**config.mk**
```make
export PLATFORM = ihp-sg13g2
export DESIGN_NAME = restador_bcd_serial
export DESIGN_NICKNAME = d
export VERILOG_FILES = /design/src/rtl/restador_bcd_serial.sv
export SDC_FILE = /design/constraint.sdc
export NUM_CORES = 1
export LEC_CHECK = 0
export BUFFER_PORTS_ARGS = -buffer_cell sg13g2_buf_2
export CAP_MARGIN = 10
export CORE_MARGIN = 24
export CORE_UTILIZATION = 51
export CTS_BUF_LIST = sg13g2_buf_8
export DETAILED_ROUTE_END_ITERATION = 8
export PLACE_DENSITY = 0.76
export SLEW_MARGIN = 20
export SYNTH_ARGS = -nofsm -noshare
export SYNTH_HDL_FRONTEND = slang
export SYNTH_SLANG_ARGS = --single-unit
export TNS_END_PERCENT = 20
```
**constraint.sdc**
```tcl
create_clock -name clk -period 4.8 [get_ports clk]
set_input_delay 0.24 -clock clk [delete_from_list [all_inputs] [get_ports clk]]
set_output_delay 0.24 -clock clk [all_outputs]
set_load 0.02 [all_outputs]
```
**src/rtl/restador_bcd_serial.sv**
```systemverilog
// ---------------------------------------------------------------------------
// restador_bcd_serial
//
// Serial multi-digit BCD subtractor. Computes |A - B| one BCD digit per clock,
// least-significant digit first, as A + nine's-complement(B) + 1 with the
// usual +6 decimal correction on every digit. When the final carry shows the
// result is negative, a second serial pass replaces the partial result with
// its ten's complement, which is the magnitude.
//
// Handshake (start/done):
//   - inicio is sampled only while idle (REPOSO). A cycle with inicio=1 in
//     REPOSO captures A and B and starts an operation; inicio at any other
//     time is ignored and never queued.
//   - ocupado is high from the cycle after the capturing edge until the
//     result is ready; it falls in the same cycle that listo pulses.
//   - listo is a single-cycle pulse. Z, negativo and error_bcd are valid in
//     that cycle and hold until the next accepted inicio.
//
// Ports:
//   clk       in   rising-edge clock
//   rst       in   synchronous, active-high reset (aborts any operation)
//   inicio    in   start request
//   A         in   minuend, packed BCD, digit 0 in bits [3:0]
//   B         in   subtrahend, packed BCD
//   Z         out  magnitude |A-B|, packed BCD
//   negativo  out  1 when A < B
//   listo     out  one-cycle done pulse
//   ocupado   out  operation in progress
//   error_bcd out  a captured digit was greater than 9
//
// Latency from the capturing edge to the listo cycle:
//   A >= B        : DIGITOS edges
//   A <  B        : 2*DIGITOS edges
//   invalid digit : 1 edge
// ---------------------------------------------------------------------------
module restador_bcd_serial #(
  parameter int DIGITOS = 4
) (
  input  logic                 clk,
  input  logic                 rst,
  input  logic                 inicio,
  input  logic [4*DIGITOS-1:0] A,
  input  logic [4*DIGITOS-1:0] B,
  output logic [4*DIGITOS-1:0] Z,
  output logic                 negativo,
  output logic                 listo,
  output logic                 ocupado,
  output logic                 error_bcd
);

  localparam int W  = 4 * DIGITOS;
  localparam int IW = (DIGITOS > 1) ? $clog2(DIGITOS) : 1;

  // FSM state is kept in the enum-typed register 'estado' so that checkers
  // can observe it hierarchically.
  typedef enum logic [1:0] {
    REPOSO      = 2'd0,
    RESTA       = 2'd1,
    COMPLEMENTO = 2'd2,
    FIN         = 2'd3
  } estado_t;

  estado_t         estado;
  estado_t         estado_n;

  logic [W-1:0]    a_r;
  logic [W-1:0]    b_r;
  logic [W-1:0]    z_r;
  logic [IW-1:0]   idx;
  logic            carry;
  logic            neg_r;
  logic            err_r;

  // Per-digit arithmetic signals
  logic [3:0]      dig_a;
  logic [3:0]      dig_b;
  logic [3:0]      dig_z;
  logic [4:0]      op1;
  logic [4:0]      op2;
  logic [4:0]      suma;
  logic [4:0]      suma_corr;
  logic [3:0]      digito;
  logic            carry_sig;
  logic            ultimo;
  logic            entrada_invalida;

  // -------------------------------------------------------------------------
  // Input validity: any nibble of A or B above 9 is not a BCD digit.
  // -------------------------------------------------------------------------
  function automatic logic tiene_digito_invalido(input logic [W-1:0] v);
    logic r;
    r = 1'b0;
    for (int i = 0; i < DIGITOS; i++) begin
      if (v[4*i +: 4] > 4'd9) begin
        r = 1'b1;
      end
    end
    return r;
  endfunction

  assign entrada_invalida = tiene_digito_invalido(A) | tiene_digito_invalido(B);

  // -------------------------------------------------------------------------
  // Digit selection for the current index
  // -------------------------------------------------------------------------
  always_comb begin
    dig_a = a_r[4*idx +: 4];
    dig_b = b_r[4*idx +: 4];
    dig_z = z_r[4*idx +: 4];
  end

  assign ultimo = (idx == IW'(DIGITOS - 1));

  // -------------------------------------------------------------------------
  // One decimal digit adder shared by both passes.
  //   RESTA      : A_i + (9 - B_i) + carry
  //   COMPLEMENTO: (9 - Z_i) + 0   + carry
  // The sum never exceeds 19, so 5 bits are enough, and (s + 6) mod 16 gives
  // the corrected decimal digit whenever s > 9.
  // -------------------------------------------------------------------------
  always_comb begin
    op1 = 5'd0;
    op2 = 5'd0;
    if (estado == COMPLEMENTO) begin
      op1 = {1'b0, 4'd9 - dig_z};
      op2 = 5'd0;
    end else begin
      op1 = {1'b0, dig_a};
      op2 = {1'b0, 4'd9 - dig_b};
    end
  end

  always_comb begin
    suma      = op1 + op2 + {4'd0, carry};
    suma_corr = suma + 5'd6;
    digito    = suma[3:0];
    carry_sig = 1'b0;
    if (suma > 5'd9) begin
      digito    = suma_corr[3:0];
      carry_sig = 1'b1;
    end
  end

  // -------------------------------------------------------------------------
  // FSM: state register
  // -------------------------------------------------------------------------
  always_ff @(posedge clk) begin
    if (rst) begin
      estado <= REPOSO;
    end else begin
      estado <= estado_n;
    end
  end

  // -------------------------------------------------------------------------
  // FSM: next state
  // An invalid operand is flagged at capture time; RESTA then skips the
  // arithmetic and goes straight to FIN, so the error result arrives one
  // edge after capture.
  // -------------------------------------------------------------------------
  always_comb begin
    estado_n = estado;
    case (estado)
      REPOSO: begin
        if (inicio) begin
          estado_n = RESTA;
        end
      end
      RESTA: begin
        if (err_r) begin
          estado_n = FIN;
        end else if (ultimo) begin
          // Final carry = 1 means A >= B; otherwise the result is negative
          // and needs the complement pass.
          estado_n = carry_sig ? FIN : COMPLEMENTO;
        end
      end
      COMPLEMENTO: begin
        if (ultimo) begin
          estado_n = FIN;
        end
      end
      FIN: begin
        estado_n = REPOSO;
      end
      default: begin
        estado_n = REPOSO;
      end
    endcase
  end

  // -------------------------------------------------------------------------
  // Datapath registers
  // -------------------------------------------------------------------------
  always_ff @(posedge clk) begin
    if (rst) begin
      a_r   <= '0;
      b_r   <= '0;
      z_r   <= '0;
      idx   <= '0;
      carry <= 1'b0;
      neg_r <= 1'b0;
      err_r <= 1'b0;
    end else begin
      case (estado)
        REPOSO: begin
          if (inicio) begin
            a_r   <= A;
            b_r   <= B;
            z_r   <= '0;
            idx   <= '0;
            carry <= 1'b1;
            neg_r <= 1'b0;
            err_r <= entrada_invalida;
          end
        end
        RESTA: begin
          if (!err_r) begin
            z_r[4*idx +: 4] <= digito;
            if (ultimo) begin
              // The most significant carry becomes the sign and is never
              // written into Z.
              if (carry_sig) begin
                neg_r <= 1'b0;
                carry <= 1'b1;
              end else begin
                neg_r <= 1'b1;
                carry <= 1'b1;
              end
              idx <= '0;
            end else begin
              carry <= carry_sig;
              idx   <= idx + 1'b1;
            end
          end
        end
        COMPLEMENTO: begin
          z_r[4*idx +: 4] <= digito;
          carry           <= carry_sig;
          if (ultimo) begin
            idx <= '0;
          end else begin
            idx <= idx + 1'b1;
          end
        end
        FIN: begin
          // Results hold until the next accepted start.
        end
        default: begin
        end
      endcase
    end
  end

  // -------------------------------------------------------------------------
  // Outputs
  // -------------------------------------------------------------------------
  assign Z         = z_r;
  assign negativo  = neg_r;
  assign error_bcd = err_r;
  assign listo     = (estado == FIN);
  assign ocupado   = (estado == RESTA) || (estado == COMPLEMENTO);

endmodule
```
Yosys cells after proc, flatten, opt, wreduce, memory -nomap -nowiden
Index checks and enable logic that the tools add are counted.

word-level totals
  bits in registers = 55
  bits of input ports = 35
  output and inout bits = 20
  word-level logic and storage cells = 82

operators by class
  add/sub/neg operators = 7
  magnitude comparators = 9
  eq/ne operators = 9
  shift-type cells = 5
  multiplexer cells = 35
  bitwise operators = 1
  reduce and logical (&&, ||, !) cells = 8

operators with widths
  cell                     number
  $pmux 16 s3              1
  $shiftx 16x5->4          3
  $neg 4->34               1
  $shift 4x34->16 const A  1
  $shiftx 4x34->16         1
  $gt 4x4->1 const B       8
  $mux 16                  2
  $mux 1                   17
  $bwmux 16                1
  $mux 2                   7
  $mux 4                   3
  $ne 2x2->1 const B       4
  $pmux 2 s4               1
  $sub 4x4->4 const A      2
  $eq 2x2->1 const B       3
  $pmux 2 s3               1
  $reduce_and 3->1         2
  $add 5x1->5              1
  $add 5x5->5              1
  $gt 5x4->1 const B       1
  $add 4x3->4 const B      1
  $reduce_and 4->1         1
  $ne 3x3->1 const B       1
  $pmux 1 s3               1
  9 further kinds          9

Longest topological paths before layout
Gate-level depths: netlist of run 1.

  depth in word-level cells = 11
  depth in mapped cells = 11
  mapped depth without buffers = 8

Worst setup path before layout of run 1
No wires, ideal clock.

  path type = register to register
  start point = register idx[0]
  end point = register z_r[1], in the netlist Z[1]
  setup time = 0.127 ns
  arrival = 1.607 ns
  data required time = 4.673 ns
  setup slack = 3.067 ns
  stages on the path, launching flop included = 10
  path buffers = 1
  clock period less this slack = 1.733 ns
  path through = dfrbpq_1 buf_16 mux4_1 nand2b_2 a21o_1 a22oi_1 nor2_1 a221oi_1 xor2_1 o21ai_1

between the ends
  word-level cells in the longest chain between the ends = 11
  elaborated cells on any way between the ends = 18
  those cells by class = add/sub: 6; order compare: 1; shift: 5; mux: 6

RTL lines
  item                                              line      source
  from (decl)                                       69        logic [IW-1:0] idx;
  from (signal assigned)                            233       idx <= idx + 1'b1;
  from (signal assigned)                            243       idx <= idx + 1'b1;
  $shiftx 16x5->4, on equally long branches         109, 108
  $sub 4x4->4, on equally long branches             125, 129
  $mux 4                                            124       if (estado == COMPLEMENTO) begin
  $add 5x5->5                                       134       suma = op1 + op2 + {4'd0, carry};
  $add 5x1->5                                       134
  $add 4x3->4 / $gt 5x4->1 (equally long branches)  135, 138
  $mux 4                                            138       if (suma > 5'd9) begin
  $shiftx 4x34->16                                  219, 238
  $bwmux 16 (*)                                     219, 238
  $mux 16                                           218       if (!err_r) begin
  $pmux 16 s3 (*)                                   205       case (estado)
  to (signal, indexed assignment)                   219       z_r[4*idx +: 4] <= digito;
  to (signal, indexed assignment)                   238       z_r[4*idx +: 4] <= digito;
  to (decl)                                         68        logic [W-1:0] z_r;

Mark *: on every way between the ends. The rest lies on a longest branch, timed or not. The select of a mux whose other input is x is not followed.
A chain may end at the register's enable or synchronous reset.

Worst setup path in the final report of run 1
  start point = register idx[0]
  end point = register z_r[9], in the netlist Z[9]

The elaborated chain is that of the path after synthesis.

==> impl_metrics.toml, run 1 <==
[clocking]
cts-hold-fix-buffers = 0
cts_root_buf = "buf_8"
clkSinkCount = 55
clk_path_buf_depth = 2
numCtsBuffers = 9
cts_tree = "built"
ctsResizeCount = 0
post_cts.repair.setup_buffers = 0
worstSkewPairLatency_ns = 0.17
clk_pin_slew_ns = 0.03
h-tree-depth = 3

[timing]
slew_headroom_pct = 83.9
worst_pin_slew_ns = 0.402
fmax_mhz = 390
period_needed_ns = 2.57
drv_slew = 0
rsz0062_at_grt = "no"
hold_viol = 0
fin_tns_setup_ns = 0
drv_fanout = 0
worst_slack_ns = 2.23
setup_viol = 0
timing.final.crit_share_pct = 53.5
skew_ns = 0.00306

[critical_path]
worstPathMaxFanout = 8
crit_family = "compound AO/OA/AOI/OAI gates"
startpoint_type = "register"
worstSetupPathType = "register to register"
reg2regPathDepth = 9
cp.depth = 9
startpoint = "idx[0]"
worst-path-buf-inv = 1
end_kind = "register"
timing.rr.start = "idx[0]"
slowest_stage = "mux4_1"
path_cells = "buf_1 -> mux4_1 -> xor2_1 -> and2_1 -> nand2b_1 -> a21oi_1 -> a221oi_1 -> xor2_1 -> o21ai_1"
crit_top_cell = "xor2_1"
r2r_setup_slack_ns = 2.23
cp.required_ns = 4.85
crit_path_max_incr_delay_ns = 0.40
arrival_ns = 2.61

[job]
maxCapViolations = 0

[finish]
multi_input_area_um2 = 3310
nFillCells = 663
area_growth_pct = 16.3
drive_above_1_share_pct = 12.2
final_nets = 567
antennaDiodeCount = 0
seqCellArea_um2 = 2690

[global_routing]
grt_pass1_wl_um = 21200
grt_antenna_before_repair = 0
grt.total_usage_pct = 7.15
grt_pass1_vias = 3269
grt_overflow_total = 0
grt_max_degree = 9

[die]
start_util_pct = 53.8
die-area_um2 = 25400
io_pins = 55
die_height_um = 159
std_cell_rows = 28
tap_cells = 0
die_w_um = 159
core-area_um2 = 11700

[placed_design]
hpwlAfterDp_um = 10900
port_buffers = 54
gp_congestion = 0.523
dp_slack_ns = 2.26

[synth]
synth_area_um2 = 6320
synth_top_area_share_pct = 42.6
ys_warn_count = 1
synth_ff_type = "dfrbpq_1"
yosysMostFrequentCell = "nand2_1"
syn_inst = 412
syn_area_per_cell_um2 = 15.3
yosysSeqAreaShare_pct = 42.6
synth_top_area_cell = "dfrbpq_1"
synth.area.top_cells = "dfrbpq_1 (43%), nand2_1 (10%), mux4_1 (7.2%)"
ys_seq_elements = 55
ys_top_cells_by_count = "nand2_1 (91), dfrbpq_1 (55), a21oi_1 (50)"
netlist-cell-type-count = 32

[routing]
vias = 3279
drt_iter0_drc = 189
drt-total-wl_um = 13400
vias_per_cell = 6.18
wl_per_cell_um = 25.3
ant_nets = 0
firstDrtPassIters = 4
drc = 0

[pwr]
ir_worst_vdd_mv = 2.46
powerDensity_nw_per_um2 = 155
leakage_nw = 299

[worst_hold_path]
hold_start = "A[8]"
hp-class = "input port to register"
min_path_cells = 3

[run_status]
status = "complete, no violations"
-- logic make-up (layout without fill, tap and decap cells) --
logic type | after synthesis | after routing | synth area share, %
and+or+nand+nor | 184 | 184 | 24.5
AOI/OAI and AO/OA | 107 | 107 | 16.2
DFF | 55 | 55 | 42.6
buffers and inverters | 34 | 99 | 4.88
xor gates and xnor gates | 17 | 17 | 3.90
muxes | 14 | 14 | 7.81
other | 1 | 55 | 0.115
-- flip-flops by register name, indices dropped and copies added (netlist names) --
register,flops
estado,2
Z,16
idx,2
negativo,1
a_r,16
error_bcd,1
carry,1
b_r,16
-- worst reg2reg max path, stage delays in order, from the launching register on --
cell and delay, ns:
dfrbpq_1 0.26, buf_1 0.37, mux4_1 0.40, xor2_1 0.14
and2_1 0.23, nand2b_1 0.14, a21oi_1 0.13, a221oi_1 0.37
xor2_1 0.29, o21ai_1 0.11
-- path summary, 6_finish.rpt --
| kind | end |
|---|---|
| min reg2reg | a_r[7] |
| min | a_r[8] |
| max | Z[9] |
| max reg2reg | Z[9] |
-- placed cells by master (no fill, tap or decap) --
cell / Yosys / final
nand2_1: 91 / 91
dfrbpq_1: 55 / 55
tiehi: 1 / 55
buf_2: 2 / 54
a21oi_1: 50 / 50
o21ai_1: 41 / 41
buf_1: 21 / 27
nor2_1: 25 / 25
and2_1: 13 / 13
mux4_1: 12 / 12
nand2b_1: 9 / 9
xnor2_1: 9 / 9
buf_8: 2 / 9
inv_1: 7 / 8
nand3_1: 8 / 8
xor2_1: 8 / 8
a21o_1: 7 / 7
nor3_1: 6 / 6
or3_1: 6 / 6
a22oi_1: 6 / 6
nand4_1: 6 / 6
nand3b_1: 5 / 5
nor2b_1: 4 / 4
and3_1: 4 / 4
nor4_1: 3 / 3
a221oi_1: 3 / 3
mux2_1: 2 / 2
and4_1: 2 / 2
nand2b_2: 1 / 1
inv_2: 1 / 1
or2_1: 1 / 1
-- final cells by class --
type / instances / area share [%]
Clock inverter: 1 / 0.0740
Sequential cell: 55 / 36.6
Multi-Input combinational cell: 322 / 45.0
Clock buffer: 9 / 2.89
Timing Repair Buffer: 81 / 9.33
Tie cell: 55 / 5.43
Inverter: 8 / 0.617
-- metal layers --
layer / part of all wire [%] / wire length, um / track usage (%)
Metal5: 0 / 0 / 0
Metal2: 54 / 7190 / 19.1
Metal4: 4.5 / 599 / 0.0526
Metal3: 42 / 5650 / 10.5
-- report_power, final --
| part | total, mW | switching (mW) | internal (mW) |
|---|---|---|---|
| logic | 0.221 | 0.126 | 0.0947 |
| registers | 0.668 | 0.0144 | 0.653 |
| clock network | 0.251 | 0.112 | 0.139 |
-- stage by stage --
step	hold WS, ns	power, mW	instance area (um^2)	std cells	util, %
floorplan	0.277	0.838	6710	466	-
global placement	0.289	0.884	7130	521	60.8
detailed placement	0.292	0.890	7130	521	60.8
CTS	0.222	1.14	7350	531	62.6
global route	0.222	1.18	7350	531	62.6
finish	0.230	1.14	7350	531	62.6
No activity file was read; power rests on OpenSTA's default activity.
==> run 2: changes to the inputs <==
Settings changed: PLACE_DENSITY 0.76 to 0.79.
Clock period 4.8 ns to 2.25 ns, I/O delays scaled along.
==> impl_metrics.toml, run 2 (synthesis gave the netlist of run 1 again) <==
[finish]
nFillCells = 618
antennaDiodeCount = 0
multi_input_area_um2 = 3310
final_nets = 571
layout_common_cells = "nand2_1 (91), buf_2 (57), dfrbpq_1 (55), tiehi (55), a21oi_1 (50)"
final_common_cell = "nand2_1"
seqCellArea_um2 = 2690
drive_above_1_share_pct = 12.9
area_growth_pct = 17.1

[critical_path]
timing.rr.start = "idx[0]"
path_cells = "buf_2 -> mux4_1 -> o21ai_1 -> a21oi_1 -> nor4_1 -> nand3b_1 -> xor2_1 -> a221oi_1 -> buf_2 -> o21ai_1"
worst-path-buf-inv = 2
reg2regPathDepth = 10
end_kind = "register"
slowest_stage = "mux4_1"
cp.depth = 10
startpoint_type = "register"
crit_family = "compound AO/OA/AOI/OAI gates"
crit_path_max_incr_delay_ns = 0.32
startpoint = "idx[0]"
worstSetupPathType = "register to register"
worstPathMaxFanout = 5
arrival_ns = 2.10
cp.required_ns = 2.30

[routing]
vias_per_cell = 6.05
vias = 3235
wl_per_cell_um = 24.8
drt-total-wl_um = 13300
firstDrtPassIters = 4
drc = 0
drt_iter0_drc = 202
ant_nets = 0

[placed_design]
port_buffers = 54
gp_congestion = 0.505
hpwlAfterDp_um = 11000

[timing]
drv_fanout = 0
fmax_mhz = 489
timing.hold.ws_ns = 0.105
hold_viol = 0
drv_slew = 0
worst_pin_slew_ns = 0.303
fin_tns_setup_ns = 0
skew_ns = 0.00249
rsz0062_at_grt = "no"
setup_viol = 0
period_needed_ns = 2.05
timing.final.crit_share_pct = 90.9
slew_headroom_pct = 87.9

[pwr]
ir_worst_vdd_mv = 3.69
powerDensity_nw_per_um2 = 328
p_total_mw = 2.43
leakage_nw = 306

[clocking]
worstSkewPairLatency_ns = 0.18
cts-hold-fix-buffers = 0
cts_tree = "built"
h-tree-depth = 3
cts_root_buf = "buf_8"
clkSinkCount = 55
numCtsBuffers = 9
clk_pin_slew_ns = 0.03
clk_path_buf_depth = 2

[global_routing]
grt_overflow_total = 0
grt_pass1_vias = 3333
grt_antenna_before_repair = 0
grt.total_usage_pct = 7.21
grt_max_degree = 9
grt_pass1_wl_um = 21200

[die]
start_util_pct = 53.8
core-area_um2 = 11700
die_height_um = 159
io_pins = 55
die-area_um2 = 25400
std_cell_rows = 28
tap_cells = 0
die_w_um = 159

[run_status]
status = "complete, no violations"

[worst_hold_path]
hp-class = "input port to register"
hold_start = "A[12]"
min_path_cells = 3

[job]
maxCapViolations = 0
## run 2: final cells by class
cell class | instances | share of cell area [%]
Clock buffer | 9 | 2.87
Tie cell | 55 | 5.39
Multi-Input combinational cell | 322 | 44.7
Sequential cell | 55 | 36.4
Timing Repair Buffer | 85 | 9.95
Inverter | 8 | 0.613
Clock inverter | 1 | 0.0735
## run 2: stage by stage
stage	setup slack [ns]	area (um^2)	util, %	std cells
after floorplan	0.517	6710	-	466
after global placement	0.356	7180	61.1	524
after detailed placement	0.209	7180	61.1	524
after CTS	0.198	7390	63.0	534
after global routing	0.0632	7400	63.1	535
final	0.204	7400	63.1	535
## run 2: tightest hold or removal path: stages
cell and delay, ns:
buf_2 0.06, nand2_1 0.03, a21oi_1 0.05
## run 2: timing repair
| action | 4_1_cts | 5_1_grt |
|---|---|---|
| resized for setup | 0 | 0 |
| setup endpoints to repair | 0 | 1 |
| setup buffers | 0 | 1 |
## run 2: final timing paths
path | endpoint | slack [ns]
worst min-delay path | a_r[12] | 0.10
worst max-delay path | Z[6] | 0.20
worst min register to register | a_r[4] | 0.30
worst max register to register | Z[6] | 0.20
## run 2: metal layers
layer	vias to the layer above	wire length, um	track usage, %
Metal3	115	5640	11.0
Metal4	4	709	0
Metal5	-	8	0
Metal2	1438	6920	18.8
Metal1	1678	-	-
## run 2: report_power, final
group,total [mW],internal (mW),switching (mW)
registers,1.43,1.39,0.0312
clock network,0.528,0.296,0.232
logic,0.478,0.209,0.269
total,2.43,1.90,0.532
==> run 3: changes to the inputs <==
Settings changed: RECOVER_POWER from default to 50.
==> impl_metrics.toml, run 3 (synthesis gave the netlist of run 1 again) <==
[run_status]
status = "complete, no violations"

[timing]
timing.hold.ws_ns = 0.105
drv_slew = 0
period_needed_ns = 2.07
fmax_mhz = 483
hold_viol = 0
fin_tns_setup_ns = 0
rsz0062_at_grt = "no"
skew_ns = 0.00272
drv_fanout = 0
timing.final.crit_share_pct = 92.0
slew_headroom_pct = 88.1
worst_pin_slew_ns = 0.299
setup_viol = 0

[placed_design]
dpl_cell_area_um2 = 7180
gp_congestion = 0.505
port_buffers = 54
hpwlAfterDp_um = 11000

[clocking]
worstSkewPairLatency_ns = 0.18
clkSinkCount = 55
clk_pin_slew_ns = 0.03
cts-hold-fix-buffers = 0
numCtsBuffers = 9
h-tree-depth = 3
cts_tree = "built"
cts_root_buf = "buf_8"
clk_path_buf_depth = 2
ctsResizeCount = 0

[global_routing]
grt_antenna_before_repair = 0
grt_overflow_total = 0
grt_max_degree = 9
grt.total_usage_pct = 7.21
grt_pass1_vias = 3333
grt_pass1_wl_um = 21200

[finish]
final_common_cell = "nand2_1"
final_nets = 571
layout_common_cells = "nand2_1 (91), dfrbpq_1 (55), tiehi (55)"
fin_util_pct = 62.8
final_area_um2 = 7370
drive_above_1_share_pct = 9.16
area_growth_pct = 16.6
antennaDiodeCount = 0

[routing]
drc = 0
firstDrtPassIters = 4
drt_iter0_drc = 239
vias_per_cell = 6.05
vias = 3235
drt-total-wl_um = 13300
wl_per_cell_um = 24.8
ant_nets = 0

[critical_path]
path_cells = "buf_1 -> inv_1 -> mux4_1 -> a21o_1 -> nand2b_1 -> a21oi_1 -> a221oi_1 -> xor2_1 -> o21ai_1"
slowest_stage = "mux4_1"
worstSetupPathType = "register to register"
crit_family = "compound AO/OA/AOI/OAI gates"
end_kind = "register"
crit_path_max_incr_delay_ns = 0.30
cp.required_ns = 2.30
worstPathMaxFanout = 7
worst-path-buf-inv = 2
startpoint_type = "register"
arrival_ns = 2.12

[die]
die-area_um2 = 25400
start_util_pct = 53.8
tap_cells = 0
die_height_um = 159
die_w_um = 159
std_cell_rows = 28
core-area_um2 = 11700
io_pins = 55

[pwr]
intPower_mw = 1.90
p_total_mw = 2.43
ir_worst_vdd_mv = 3.70
p_clk_share_pct = 21.8
switching_power_mw = 0.533
combPwrFrac_pct = 19.6
powerDensity_nw_per_um2 = 330
seqPwrFrac_pct = 58.6
p_sw_share_pct = 22.0
leakage_nw = 305

[job]
maxCapViolations = 0

[worst_hold_path]
hp-class = "input port to register"
run 3: changes by cell type in the layout (fill, tap and decap cells not counted):
cell   delta
inv_2     -1
buf_2    -19
inv_1     +1
buf_1    +19
run 3: power by group through the flow:
stage | Clock, mW | Sequential, mW | Combinational [mW]
finish | 0.529 | 1.43 | 0.476
global route | 0.572 | 1.43 | 0.523
CTS | 0.542 | 1.43 | 0.466
detailed placement | 0 | 1.44 | 0.463
global placement | 0 | 1.44 | 0.453
floorplan | 0 | 1.43 | 0.355
run 3: layer usage:
layer   routed length [um]  global-route usage (%)  vias up
Metal5                   5                       0        -
Metal3                5610                    11.0      118
Metal1                   -                       -     1678
Metal4                 688                       0        2
Metal2                6950                    18.8     1437
run 3: worst paths after layout:
kind,end,cells after the start,slack (ns),from
min,a_r[12],3,0.11,A[12]
max reg2reg,Z[9],9,0.18,idx[1]
min reg2reg,a_r[4],2,0.30,a_r[4]
max,Z[9],9,0.18,idx[1]
run 3: repair_timing:
| item | in CTS | in global routing |
|---|---|---|
| setup buffers | 0 | 1 |
| hold endpoints to repair | 0 | 0 |
| setup endpoints to repair | 0 | 1 |
run 3: cell type report:
class / instances / area, um^2
clock inverter: 1 / 5.44
tie: 55 / 399
multi-input combinational: 322 / 3310
clock buffer: 9 / 212
sequential: 55 / 2690
timing repair buffer: 85 / 702
inverter: 8 / 43.5
fill: 626 / 4370
run 3: per-stage QoR:
| step | cells | setup slack [ns] |
|---|---|---|
| after CTS | 534 | 0.198 |
| after detailed placement | 524 | 0.209 |
| after global placement | 524 | 0.356 |
| after global routing | 535 | 0.0565 |
| final | 535 | 0.180 |
| after floorplan | 466 | 0.517 |
run 3: worst register-to-register path: stages (launching register included):
cell	delay, ns
dfrbpq_1	0.24
buf_1	0.15
inv_1	0.21
mux4_1	0.30
a21o_1	0.18
nand2b_1	0.09
a21oi_1	0.13
a221oi_1	0.25
xor2_1	0.27
o21ai_1	0.11
